===== src/rtl/mem_responder.sv =====
// rtl/mem_responder.sv - synchronous 32x8 memory responder with clear sweep, access counters and error flags
//
// Purpose: target end of a read/write strobe memory bus. After reset it sweeps
// every word to zero (busy high), then executes single-strobe reads and writes.
// A read returns data one cycle later on data_out. Reads and writes are counted
// with saturating 8-bit counters. Any strobe during the sweep, or both strobes
// at once, sets the sticky rw_err flag.
//
// Optional feature macro: MEM_PARITY_EN (per-word even parity, par_inject, par_err).
//
// Ports:
//   clk        in   rising-edge clock
//   rst        in   synchronous active-high reset
//   read       in   read strobe
//   write      in   write strobe
//   addr       in   [AWIDTH-1:0] word address
//   data_in    in   [DWIDTH-1:0] write data
//   par_inject in   store inverted parity on an executed write (parity build only)
//   data_out   out  [DWIDTH-1:0] registered read data
//   busy       out  high while the clear sweep runs
//   rw_err     out  sticky protocol-violation flag
//   rd_cnt     out  [7:0] saturating executed-read count
//   wr_cnt     out  [7:0] saturating executed-write count
//   par_err    out  parity mismatch on the data presented this cycle

module mem_responder #(
  parameter int AWIDTH = 5,
  parameter int DWIDTH = 8,
  parameter int DEPTH  = 32
) (
  input  logic              clk,
  input  logic              rst,
  input  logic              read,
  input  logic              write,
  input  logic [AWIDTH-1:0] addr,
  input  logic [DWIDTH-1:0] data_in,
  input  logic              par_inject,
  output logic [DWIDTH-1:0] data_out,
  output logic              busy,
  output logic              rw_err,
  output logic [7:0]        rd_cnt,
  output logic [7:0]        wr_cnt,
  output logic              par_err
);

  typedef enum logic {INIT, READY} state_t;

  localparam logic [AWIDTH-1:0] LAST_ADDR = AWIDTH'(DEPTH - 1);

  state_t            r_state;
  state_t            w_state_nx;
  logic [AWIDTH-1:0] r_ptr;
  logic [AWIDTH-1:0] w_ptr_nx;

  logic [DWIDTH-1:0] r_mem [DEPTH];
  logic [DWIDTH-1:0] r_data_out;
  logic              r_rw_err;
  logic [7:0]        r_rd_cnt;
  logic [7:0]        r_wr_cnt;

  logic              w_we;
  logic [AWIDTH-1:0] w_waddr;
  logic [DWIDTH-1:0] w_wdata;
  logic              w_wr_exec;
  logic              w_rd_exec;
  logic              w_err_set;

  always_ff @(posedge clk) begin
    if (rst) begin
      r_state <= INIT;
      r_ptr   <= '0;
    end else begin
      r_state <= w_state_nx;
      r_ptr   <= w_ptr_nx;
    end
  end

  always_comb begin
    w_state_nx = r_state;
    w_ptr_nx   = r_ptr;
    w_we       = 1'b0;
    w_waddr    = addr;
    w_wdata    = data_in;
    w_wr_exec  = 1'b0;
    w_rd_exec  = 1'b0;
    w_err_set  = 1'b0;
    case (r_state)
      INIT: begin
        // Sweep owns the write port; bus strobes are rejected and flagged.
        w_we     = 1'b1;
        w_waddr  = r_ptr;
        w_wdata  = '0;
        w_ptr_nx = r_ptr + 1'b1;
        if (r_ptr == LAST_ADDR) w_state_nx = READY;
        if (read || write) w_err_set = 1'b1;
      end
      READY: begin
        if (read && write) begin
          w_err_set = 1'b1;
        end else if (write) begin
          w_we      = 1'b1;
          w_wr_exec = 1'b1;
        end else if (read) begin
          w_rd_exec = 1'b1;
        end
      end
      default: w_state_nx = INIT;
    endcase
  end

  // Storage is not reset; the sweep clears it instead.
  always_ff @(posedge clk) begin
    if (!rst && w_we) r_mem[w_waddr] <= w_wdata;
  end

  always_ff @(posedge clk) begin
    if (rst) begin
      r_data_out <= '0;
      r_rw_err   <= 1'b0;
      r_rd_cnt   <= '0;
      r_wr_cnt   <= '0;
    end else begin
      if (w_rd_exec) r_data_out <= r_mem[addr];
      if (w_err_set) r_rw_err <= 1'b1;
      if (w_rd_exec && r_rd_cnt != 8'hFF) r_rd_cnt <= r_rd_cnt + 8'd1;
      if (w_wr_exec && r_wr_cnt != 8'hFF) r_wr_cnt <= r_wr_cnt + 8'd1;
    end
  end

`ifdef MEM_PARITY_EN
  logic r_par [DEPTH];
  logic r_par_err;

  // Sweep writes zero with correct parity; injection only applies to bus writes.
  always_ff @(posedge clk) begin
    if (!rst && w_we) r_par[w_waddr] <= (^w_wdata) ^ (w_wr_exec & par_inject);
  end

  // Pulses only in the cycle after an executed read.
  always_ff @(posedge clk) begin
    if (rst) r_par_err <= 1'b0;
    else     r_par_err <= w_rd_exec && ((^r_mem[addr]) != r_par[addr]);
  end

  assign par_err = r_par_err;
`else
  logic w_unused_par_inject;
  assign w_unused_par_inject = par_inject;
  assign par_err = 1'b0;
`endif

  assign data_out = r_data_out;
  assign busy     = (r_state == INIT);
  assign rw_err   = r_rw_err;
  assign rd_cnt   = r_rd_cnt;
  assign wr_cnt   = r_wr_cnt;

endmodule


===== config.mk =====
export PLATFORM = ihp-sg13g2
export DESIGN_NAME = mem_responder
export DESIGN_NICKNAME = d
export VERILOG_FILES = /design/src/rtl/mem_responder.sv
export SDC_FILE = /design/constraint.sdc
export NUM_CORES = 1
export LEC_CHECK = 0
export BUFFER_PORTS_ARGS = -buffer_cell sg13g2_buf_2
export CAP_MARGIN = 30
export CORE_MARGIN = 25
export CORE_UTILIZATION = 65
export CTS_BUF_LIST = sg13g2_buf_2 sg13g2_buf_4 sg13g2_buf_8
export CTS_CLUSTER_DIAMETER = 50
export CTS_CLUSTER_SIZE = 6
export DETAILED_ROUTE_END_ITERATION = 12
export PLACE_DENSITY = 0.87
export SYNTH_ARGS = -nofsm -noshare
export SYNTH_HDL_FRONTEND = slang
export SYNTH_SLANG_ARGS = --single-unit
export TNS_END_PERCENT = 100

===== constraint.sdc =====
create_clock -name clk -period 2.1 [get_ports clk]
set_clock_uncertainty 0.2 [all_clocks]
set_input_delay 0.105 -clock clk [delete_from_list [all_inputs] [get_ports clk]]
set_output_delay 0.105 -clock clk [all_outputs]
set_load 0.03 [all_outputs]

==> flow_metrics.env, run 1 <==
export IMPL_outcome="finished, final reports clean"
export IMPL_top_layer="Metal5"
export IMPL_grt_overflow=0
export IMPL_hpwl_mm=33.0
export IMPL_startpoint_type="input pin"
export IMPL_fmax_mhz=494
export IMPL_final_layout_size_suffix_gt1_share_pct=10.3
export IMPL_slew_violations=0
export IMPL_grt_pass1_wl_mm=69.4
export IMPL_routedWlPerCell_um=30.8
export IMPL_dieWidth_um=248
export IMPL_finalHoldViolCount=0
export IMPL_clk_pin_slew_worst_paths_ns=0.03
export IMPL_syn_area_per_cell_um2=23.9
export IMPL_drt_metal2_wl_mm=23.8
export IMPL_synthesis_area_um2=25400
export IMPL_grt_max_degree=9
export IMPL_synthXorXnorAreaFrac_pct=0.743
export IMPL_vias_per_cell=6.05
export IMPL_fin_area_um2=29300
export IMPL_antenna_found_initial=0
export IMPL_crit_type="input pin to flop"
export IMPL_synth_compound_area_share_pct=3.65
export IMPL_crit_required_ns=2.07
export IMPL_ys_seq_area_share_pct=55.3
export IMPL_p_leak_nw=746
export IMPL_cts_tree="done"
export IMPL_vias=8941
export IMPL_pwr_share_clk_pct=32.6
export IMPL_first_pass_iters=5
export IMPL_cts_inserted_buffers=59
export IMPL_htreeDepth=3
export IMPL_rows=51
export IMPL_combPwrFrac_pct=3.7
export IMPL_p_sw_mw=1.74
export IMPL_post_place_ws_ns=0.115
export IMPL_finalSetupTns_ns=0
export IMPL_yosys_warnings=1
export IMPL_dr_wl_metal4_mm=1.58
export IMPL_switching_share_pct=14.9
export IMPL_placed_area_um2=27400
export IMPL_hold_path_end="r_mem[8][0]$_DFFE_PP_"
export IMPL_core_area_um2=37900
export IMPL_internal_power_mw=9.95
export IMPL_drc=0
export IMPL_post_route_period_util_pct=96.4
export IMPL_clk_path_buf_depth=3
export IMPL_r2r_cells=6
export IMPL_pwr_share_seq_pct=63.7
export IMPL_nFillCells=1375
export IMPL_fanout_violations=0
export IMPL_worstMarginPinSlew_ns=0.523
export IMPL_synth_comb_area_leader="multiplexers"
export IMPL_period_needed_ns=2.03
export IMPL_most_common_layout_cells="287 x mux2_1, 287 x dfrbpq_1, 287 x tiehi, 94 x buf_1, 72 x buf_8"
export IMPL_register_area_um2=14100
export IMPL_max_slew_margin_rel_pct=79.1
export IMPL_insertion_delay_ns=0.30
export IMPL_critPathMaxStageDelay_ns=0.39
export IMPL_hold_start="data_in[0]"
export IMPL_ys_types=37
export IMPL_chipHeight_um=248
export IMPL_taps=0
export IMPL_hold_depth=3
export IMPL_syn2layout_area_growth_pct=15.2
export IMPL_fin_ws_ns=0.0749
export IMPL_port_buffers=42
export IMPL_start_util_pct=67.0
export IMPL_gp_congestion=0.505
export IMPL_power_density_nw_per_um2=399
export IMPL_drv_cap=0
export IMPL_pin_count=45
export IMPL_drt_iter0_markers=554
export IMPL_finalPower_mw=11.7
export IMPL_cts_root_buf="buf_8"
export IMPL_hold_path_class="input pin to flop"
export IMPL_crit_slowest_cell="nand2_1"
export IMPL_setup_viol=0
export IMPL_rsz0062_at_grt="false"
export IMPL_antenna_left=0
export IMPL_cts_sinks=287
export IMPL_cp_arrival_ns=2.00
export IMPL_ff2ff_setup_slack_ns=0.10
export IMPL_antennaDiodeCount=0
export IMPL_synth_mux_area_share_pct=27.1
export IMPL_synth_top_area_cell="dfrbpq_1"
export IMPL_end_kind="flop"
export IMPL_synth_seq_cells=287
export IMPL_fp_dieArea_um2=61400
export IMPL_crit_fanout=8
export IMPL_route_metal3_wl_mm=20.2
export IMPL_crit_path_cell_trace="dlygate4sd3_1 -> buf_2 -> nand3b_1 -> o21ai_1 -> and3_1 -> nand2_1 -> mux2_1"
export IMPL_track_usage_pct=9.71
export IMPL_peakVddDrop_mv=7.39
export IMPL_yosys_area_top_type_share_pct=55.3
export IMPL_synth_simple_area_share_pct=7.58
export IMPL_r2r_start="r_state$_SDFF_PP0_"
export IMPL_multiInputGateArea_um2=9930
export IMPL_syn_inst=1065
export IMPL_r2r_end="r_mem[12][4]$_DFFE_PP_"
export IMPL_synth_top_cells_by_area="dfrbpq_1 55%, mux2_1 20%, mux4_1 6.6%"
export IMPL_wirelength_mm=45.5
export IMPL_grt_pass1_vias=9414
export IMPL_nNetsFinal=1483
## cell usage after synthesis
cell type and number:
nor2_1 31, and3_1 6, xor2_1 5, nor2_2 9, nand3b_1 6, a21o_1 4, buf_4 23, nand4_1 9
buf_2 27, tiehi 1, nor2b_2 3, buf_8 12, a21oi_1 18, tielo 1, mux4_1 44, xnor2_1 8
or2_1 4, nand2_2 2, and4_1 4, nor3_1 22, nand3_1 13, o21ai_1 44, nor2b_1 9, and2_1 16
buf_16 2, inv_1 14, buf_1 51, nand2_1 38, inv_2 1, mux2_1 287, nor4_1 2, a22oi_1 9
dfrbpq_1 287, and3_2 2, nand2b_1 35, a221oi_1 15, nand2b_2 1
## critical path, delay by kind of cell
family,cells,cell delay [ns]
muxes,1,0.24
and+or+nand+nor,3,0.88
AOI/OAI and AO/OA,1,0.31
buffers and inverters,2,0.46
## how the worst max path moves through the flow
stage,startpoint,endpoint,slack [ns],cells past startpoint
2_1_floorplan,r_state$_SDFF_PP0_,r_mem[28][0]$_DFFE_PP_,0.66,8
3_3_place_gp,r_state$_SDFF_PP0_,r_mem[2][7]$_DFFE_PP_,0.19,6
3_5_place_dp,r_state$_SDFF_PP0_,r_mem[2][2]$_DFFE_PP_,0.12,6
4_1_cts,r_state$_SDFF_PP0_,r_mem[2][0]$_DFFE_PP_,0.10,6
5_1_grt,r_state$_SDFF_PP0_,r_mem[4][3]$_DFFE_PP_,0.02,6
6_report,read,r_mem[1][1]$_DFFE_PP_,0.07,7
## cells by family (layout without fill, tap and decap cells)
logic type,after synthesis,count (layout)
xor gates and xnor gates,13,13
buffers and inverters,130,257
other,2,288
and+or+nand+nor,212,212
DFF,287,287
AOI/OAI and AO/OA,90,90
muxes,331,331
## stage by stage
stage	hold slack, ns	std cells	utilization, %
after floorplan	0.0618	1351	-
after global placement	0.0821	1391	72.3
after detailed placement	0.108	1391	72.3
after CTS	0.0107	1473	76.9
after global routing	0.0300	1478	77.2
final	0.0318	1478	77.2
## power by group through the flow
| stage | clock network [mW] | logic [mW] | registers (mW) |
|---|---|---|---|
| finish | 3.81 | 0.431 | 7.45 |
| global route | 4.04 | 0.461 | 7.44 |
| CTS | 3.81 | 0.410 | 7.44 |
| detailed placement | 0 | 0.399 | 7.51 |
| global placement | 0 | 0.392 | 7.51 |
| floorplan | 0 | 0.333 | 7.51 |
## timing repair
item | CTS | global route
resized for setup | 0 | 0
endpoints found under the hold margin | 28 | 0
setup buffers | 0 | 5
setup endpoints to repair | 0 | 29
hold buffers | 8 | 0
## area by class of cell
cell class,count,area share [%]
Inverter,15,0.285
Tie cell,288,7.14
Timing Repair Buffer,168,5.16
Clock inverter,8,0.161
Sequential cell,287,48.0
Clock buffer,66,5.32
Multi-Input combinational cell,646,33.9
## registers in the layout (all words and copies together), names as in the netlist
name      cells
rw_err        1
wr_cnt        8
r_mem       256
data_out      8
r_ptr         5
r_state       1
rd_cnt        8
## per-layer routing
| layer | track usage (%) | up-vias |
|---|---|---|
| Metal3 | 15.4 | 222 |
| Metal1 | - | 4595 |
| Metal5 | 0 | - |
| Metal4 | 0.365 | 5 |
| Metal2 | 23.9 | 4119 |
Note: power is estimated with default switching activity, not from simulation.
==> inputs of run 2 (changes only) <==
--- a/config.mk
+++ b/config.mk
@@ -14,6 +14,7 @@
 export CTS_CLUSTER_SIZE = 6
 export DETAILED_ROUTE_END_ITERATION = 12
 export PLACE_DENSITY = 0.87
+export RECOVER_POWER = 100
 export SYNTH_ARGS = -nofsm -noshare
 export SYNTH_HDL_FRONTEND = slang
 export SYNTH_SLANG_ARGS = --single-unit
==> flow_metrics.env, run 2 (same netlist as run 1, synthesis figures left out) <==
export IMPL_outcome="finished, final reports clean"
export IMPL_routedWlPerCell_um=30.8
export IMPL_cp_arrival_ns=2.01
export IMPL_power_density_nw_per_um2=401
export IMPL_peakVddDrop_mv=7.35
export IMPL_first_pass_iters=5
export IMPL_pin_count=45
export IMPL_crit_required_ns=2.07
export IMPL_p_leak_nw=745
export IMPL_post_place_ws_ns=0.115
export IMPL_fp_dieArea_um2=61400
export IMPL_cts_tree="done"
export IMPL_track_usage_pct=9.71
export IMPL_internal_power_mw=9.94
export IMPL_post_route_period_util_pct=97.4
export IMPL_htreeDepth=3
export IMPL_combPwrFrac_pct=3.7
export IMPL_taps=0
export IMPL_fin_cells=1478
export IMPL_clk_pin_slew_worst_paths_ns=0.03
export IMPL_vias=8968
export IMPL_final_layout_size_suffix_gt1_share_pct=7.37
export IMPL_nNetsFinal=1483
export IMPL_fmax_mhz=489
export IMPL_drt_metal2_wl_mm=23.5
export IMPL_rsz0062_at_grt="false"
export IMPL_top_register="r_mem"
export IMPL_start_util_pct=67.0
export IMPL_drc=0
export IMPL_vias_per_cell=6.07
export IMPL_core_area_um2=37900
export IMPL_setup_viol=0
export IMPL_route_metal3_wl_mm=20.1
export IMPL_crit_type="input pin to flop"
export IMPL_port_buffers=42
export IMPL_fanout_violations=0
export IMPL_gp_congestion=0.505
export IMPL_fin_hold_ws_ns=0.0414
export IMPL_grt_overflow=0
export IMPL_antenna_found_initial=0
export IMPL_antennaDiodeCount=0
export IMPL_drt_iter0_markers=577
export IMPL_grt_pass1_wl_mm=69.4
export IMPL_switching_share_pct=14.9
export IMPL_grt_pass1_vias=9414
export IMPL_dp_cells=1391
export IMPL_finalSetupTns_ns=0
export IMPL_slew_violations=0
export IMPL_cts_root_buf="buf_8"
export IMPL_startpoint_type="input pin"
export IMPL_dieWidth_um=248
export IMPL_period_needed_ns=2.05
export IMPL_syn2layout_area_growth_pct=14.6
export IMPL_hpwl_mm=33.0
export IMPL_pwr_share_seq_pct=63.7
export IMPL_max_slew_margin_rel_pct=79.2
export IMPL_hold_path_class="input pin to flop"
export IMPL_grt_max_degree=9
export IMPL_crit_fanout=8
export IMPL_wirelength_mm=45.5
export IMPL_finalHoldViolCount=0
export IMPL_p_sw_mw=1.74
export IMPL_cts_sinks=287
export IMPL_chipHeight_um=248
export IMPL_antenna_left=0
export IMPL_largest_reg_flops=256
export IMPL_insertion_delay_ns=0.30
export IMPL_clk_path_buf_depth=3
export IMPL_most_common_layout_cells="287 x mux2_1, 287 x dfrbpq_1, 287 x tiehi, 130 x buf_1, 67 x buf_8"
export IMPL_dr_wl_metal4_mm=1.77
export IMPL_nFillCells=1414
export IMPL_fin_ws_ns=0.0543
export IMPL_pwr_share_clk_pct=32.6
export IMPL_rows=51
export IMPL_end_kind="flop"
export IMPL_worstMarginPinSlew_ns=0.523
export IMPL_drv_cap=0
export IMPL_cts_inserted_buffers=59
-- run 2: changes by cell type in the layout (fill, tap and decap cells not counted) --
cell	delta
and3_1	+2
nor2_1	+4
inv_1	+1
buf_2	-29
buf_4	-2
and3_2	-2
inv_2	-1
buf_8	-5
buf_1	+36
nor2_2	-4
-- run 2: power by group through the flow --
| stage | logic, mW | registers (mW) | clock network [mW] |
|---|---|---|---|
| 3_5_place_dp | 0.399 | 7.51 | 0 |
| 4_1_cts | 0.410 | 7.44 | 3.81 |
| 6_report | 0.428 | 7.45 | 3.81 |
| 5_1_grt | 0.458 | 7.44 | 4.04 |
| 3_3_place_gp | 0.392 | 7.51 | 0 |
| 2_1_floorplan | 0.333 | 7.51 | 0 |
-- run 2: final timing paths --
check / startpoint / end / slack, ns / cells after the start
setup / recovery: read / r_mem[1][1]$_DFFE_PP_ / 0.05 / 7
hold / removal: data_in[0] / r_mem[8][0]$_DFFE_PP_ / 0.04 / 3
setup reg to reg: r_state$_SDFF_PP0_ / r_mem[8][3]$_DFFE_PP_ / 0.11 / 7
hold reg to reg: rw_err$_SDFFE_PP0P_ / rw_err$_SDFFE_PP0P_ / 0.11 / 2
-- run 2: area by class of cell --
class	count	area, um^2	share of cell area (%)
clock buffer	66	1560	5.35
clock inverter	8	47.2	0.162
inverter	15	81.6	0.280
multi-input combinational	646	9910	34.1
sequential	287	14100	48.3
tie	288	2090	7.18
timing repair buffer	168	1360	4.67
-- run 2: metrics by stage --
step	power [mW]	instance area, um^2	util, %
3_5_place_dp	7.91	27400	72.3
5_1_grt	11.9	29100	76.7
2_1_floorplan	7.84	27500	-
4_1_cts	11.7	29200	76.9
6_report	11.7	29100	76.7
3_3_place_gp	7.90	27400	72.3
-- run 2: critical path, stage by stage --
cell and delay [ns]:
dlygate4sd3_1 0.36, buf_1 0.12, nand3b_1 0.23, o21ai_1 0.30, and3_1 0.26, nand2_1 0.39
mux2_1 0.24
-- run 2: timing repair --
| item | 4_1_cts | 5_1_grt |
|---|---|---|
| hold buffers | 8 | 0 |
| endpoints found under the setup margin | 0 | 29 |
| setup buffers | 0 | 5 |
| resized for setup | 0 | 0 |
| endpoints found under the hold margin | 28 | 0 |
-- run 2: metal layers --
| metal | share of wire, % | track usage, % |
|---|---|---|
| Metal2 | 52 | 23.9 |
| Metal3 | 44 | 15.4 |
| Metal4 | 3.9 | 0.365 |
| Metal5 | 0.053 | 0 |
==> inputs of run 3 (changes only) <==
--- a/config.mk
+++ b/config.mk
@@ -15,6 +15,7 @@
 export DETAILED_ROUTE_END_ITERATION = 12
 export PLACE_DENSITY = 0.87
 export RECOVER_POWER = 100
+export REMOVE_ABC_BUFFERS = 1
 export SYNTH_ARGS = -nofsm -noshare
 export SYNTH_HDL_FRONTEND = slang
 export SYNTH_SLANG_ARGS = --single-unit
==> flow_metrics.env, run 3 (same netlist as run 1, synthesis figures left out) <==
export IMPL_dieWidth_um=248
export IMPL_power_density_nw_per_um2=402
export IMPL_wirelength_mm=46.3
export IMPL_vias=9013
export IMPL_fp_dieArea_um2=61400
export IMPL_post_route_util_pct=76.6
export IMPL_antenna_left=0
export IMPL_grt_overflow=0
export IMPL_most_common_layout_cells="287 x mux2_1, 287 x dfrbpq_1, 287 x tiehi, 128 x buf_1, 67 x buf_8"
export IMPL_grt_max_degree=9
export IMPL_htreeDepth=3
export IMPL_crit_fanout=8
export IMPL_antenna_found_initial=0
export IMPL_drc=0
export IMPL_core_area_um2=37900
export IMPL_combPwrFrac_pct=3.6
export IMPL_cpMostUsedCell="buf_1"
export IMPL_worstSetupEndpoint="r_mem[22][1]$_DFFE_PP_"
export IMPL_clk_path_buf_depth=3
export IMPL_drv_cap=0
export IMPL_fin_area_um2=29100
export IMPL_chipHeight_um=248
export IMPL_cp_arrival_ns=1.97
export IMPL_fin_hold_ws_ns=0.0310
export IMPL_fanout_violations=0
export IMPL_finalHoldViolCount=0
export IMPL_port_buffers=42
export IMPL_peakVddDrop_mv=6.02
export IMPL_slew_violations=0
export IMPL_hold_depth=3
export IMPL_crit_start="r_state$_SDFF_PP0_"
export IMPL_setup_viol=0
export IMPL_finalSetupTns_ns=0
export IMPL_crit_required_ns=2.07
export IMPL_end_kind="flop"
export IMPL_insertion_delay_ns=0.30
export IMPL_critPathMaxStageDelay_ns=0.27
export IMPL_ff2ff_setup_slack_ns=0.10
export IMPL_placed_area_um2=27400
export IMPL_p_leak_nw=748
export IMPL_crit_type="flop to flop"
export IMPL_grt_pass1_vias=9326
export IMPL_crit_path_cell_trace="buf_1 -> buf_1 -> buf_1 -> nand2_1 -> o21ai_1 -> nor2b_1 -> buf_1 -> mux2_1"
export IMPL_crit_slowest_cell="buf_1"
export IMPL_pin_count=45
export IMPL_cts_inserted_buffers=59
export IMPL_start_util_pct=67.0
export IMPL_syn2layout_area_growth_pct=14.4
export IMPL_cp_depth=8
export IMPL_worstMarginPinSlew_ns=0.451
export IMPL_r2r_end="r_mem[22][1]$_DFFE_PP_"
export IMPL_switching_share_pct=14.7
export IMPL_nNetsFinal=1482
export IMPL_vias_per_cell=6.11
export IMPL_r2r_cells=8
export IMPL_crit_buf_inv=4
export IMPL_path_delay_family="buffers and inverters"
export IMPL_largest_reg_flops=256
export IMPL_post_route_period_util_pct=95.1
export IMPL_p_sw_mw=1.72
export IMPL_hpwl_mm=33.8
export IMPL_startpoint_type="flop"
export IMPL_track_usage_pct=9.78
export IMPL_hold_path_class="input pin to flop"
export IMPL_pwr_share_seq_pct=63.7
export IMPL_gp_congestion=0.526
export IMPL_routedWlPerCell_um=31.4
export IMPL_antennaDiodeCount=0
export IMPL_taps=0
export IMPL_nFillCells=1429
export IMPL_max_slew_margin_rel_pct=82.0
export IMPL_grt_pass1_wl_mm=69.3
export IMPL_rows=51
export IMPL_fmax_mhz=501
export IMPL_internal_power_mw=9.97
export IMPL_rsz0062_at_grt="false"
export IMPL_clk_pin_slew_worst_paths_ns=0.03
export IMPL_cts_tree="done"
export IMPL_outcome="finished, final reports clean"
export IMPL_period_needed_ns=2.00
export IMPL_cts_resized=0
export IMPL_first_pass_iters=7
export IMPL_pwr_share_clk_pct=32.7
export IMPL_cts_sinks=287
export IMPL_r2r_start="r_state$_SDFF_PP0_"
export IMPL_cts_root_buf="buf_8"
export IMPL_drt_iter0_markers=605
export IMPL_final_layout_size_suffix_gt1_share_pct=7.46
export IMPL_top_register="r_mem"
## run 3: cell types whose count changed in the layout (fill, tap and decap cells not counted), sizes merged
cell | before | now
inv | 23 | 19
buf | 226 | 228
dlygate4sd3 | 8 | 6
## run 3: stage by stage
| step | power (mW) | setup slack, ns | std cells |
|---|---|---|---|
| after CTS | 11.7 | 0.0641 | 1467 |
| after detailed placement | 7.91 | 0.109 | 1390 |
| after global routing | 11.9 | 0.0124 | 1474 |
| final | 11.7 | 0.103 | 1474 |
| after global placement | 7.90 | 0.156 | 1390 |
| after floorplan | 7.76 | 0.289 | 1236 |
## run 3: repair_timing
action                                 CTS  global route
setup endpoints to repair                0            49
hold buffers                             6             0
setup buffers                            0             7
endpoints found under the hold margin   10             0
## run 3: cell type report
class / count / area [um^2] / area share, %
Clock buffer: 67 / 1580 / 5.44
Clock inverter: 4 / 27.2 / 0.0936
Inverter: 15 / 81.6 / 0.281
Multi-Input combinational cell: 646 / 9900 / 34.0
Sequential cell: 287 / 14100 / 48.4
Tie cell: 288 / 2090 / 7.19
Timing Repair Buffer: 167 / 1340 / 4.60
## run 3: worst min path at each step
stage	from	endpoint	slack (ns)
after CTS	data_in[6]	r_mem[31][6]$_DFFE_PP_	0.02
final	data_in[2]	r_mem[2][2]$_DFFE_PP_	0.03
after floorplan	rst	r_ptr[0]$_SDFFE_PP0N_	-0.04
after global placement	rst	wr_cnt[7]$_SDFFE_PP0P_	0.07
after global routing	addr[4]	data_out[1]$_SDFFE_PP0P_	0.03
after detailed placement	rst	wr_cnt[2]$_SDFFE_PP0P_	0.07
## run 3: layer usage
layer   global-route usage (%)  up-vias  wire, um  part of all wire, %
Metal1                       -     4592         -                    -
Metal4                   0.295       13      1820                  3.9
Metal2                    24.4     4162     24000                   52
Metal5                       0        -        69                 0.15
Metal3                    15.4      246     20300                   44
## run 3: power by group through the flow
stage,clock (mW),sequential (mW),combinational [mW]
global placement,0,7.51,0.392
finish,3.82,7.45,0.423
detailed placement,0,7.51,0.397
CTS,3.82,7.45,0.404
floorplan,0,7.51,0.252
global route,4.05,7.44,0.453
## run 3: worst min-delay path: stages
cell    delay (ns)
buf_2         0.06
and2_1        0.17
mux2_1        0.15
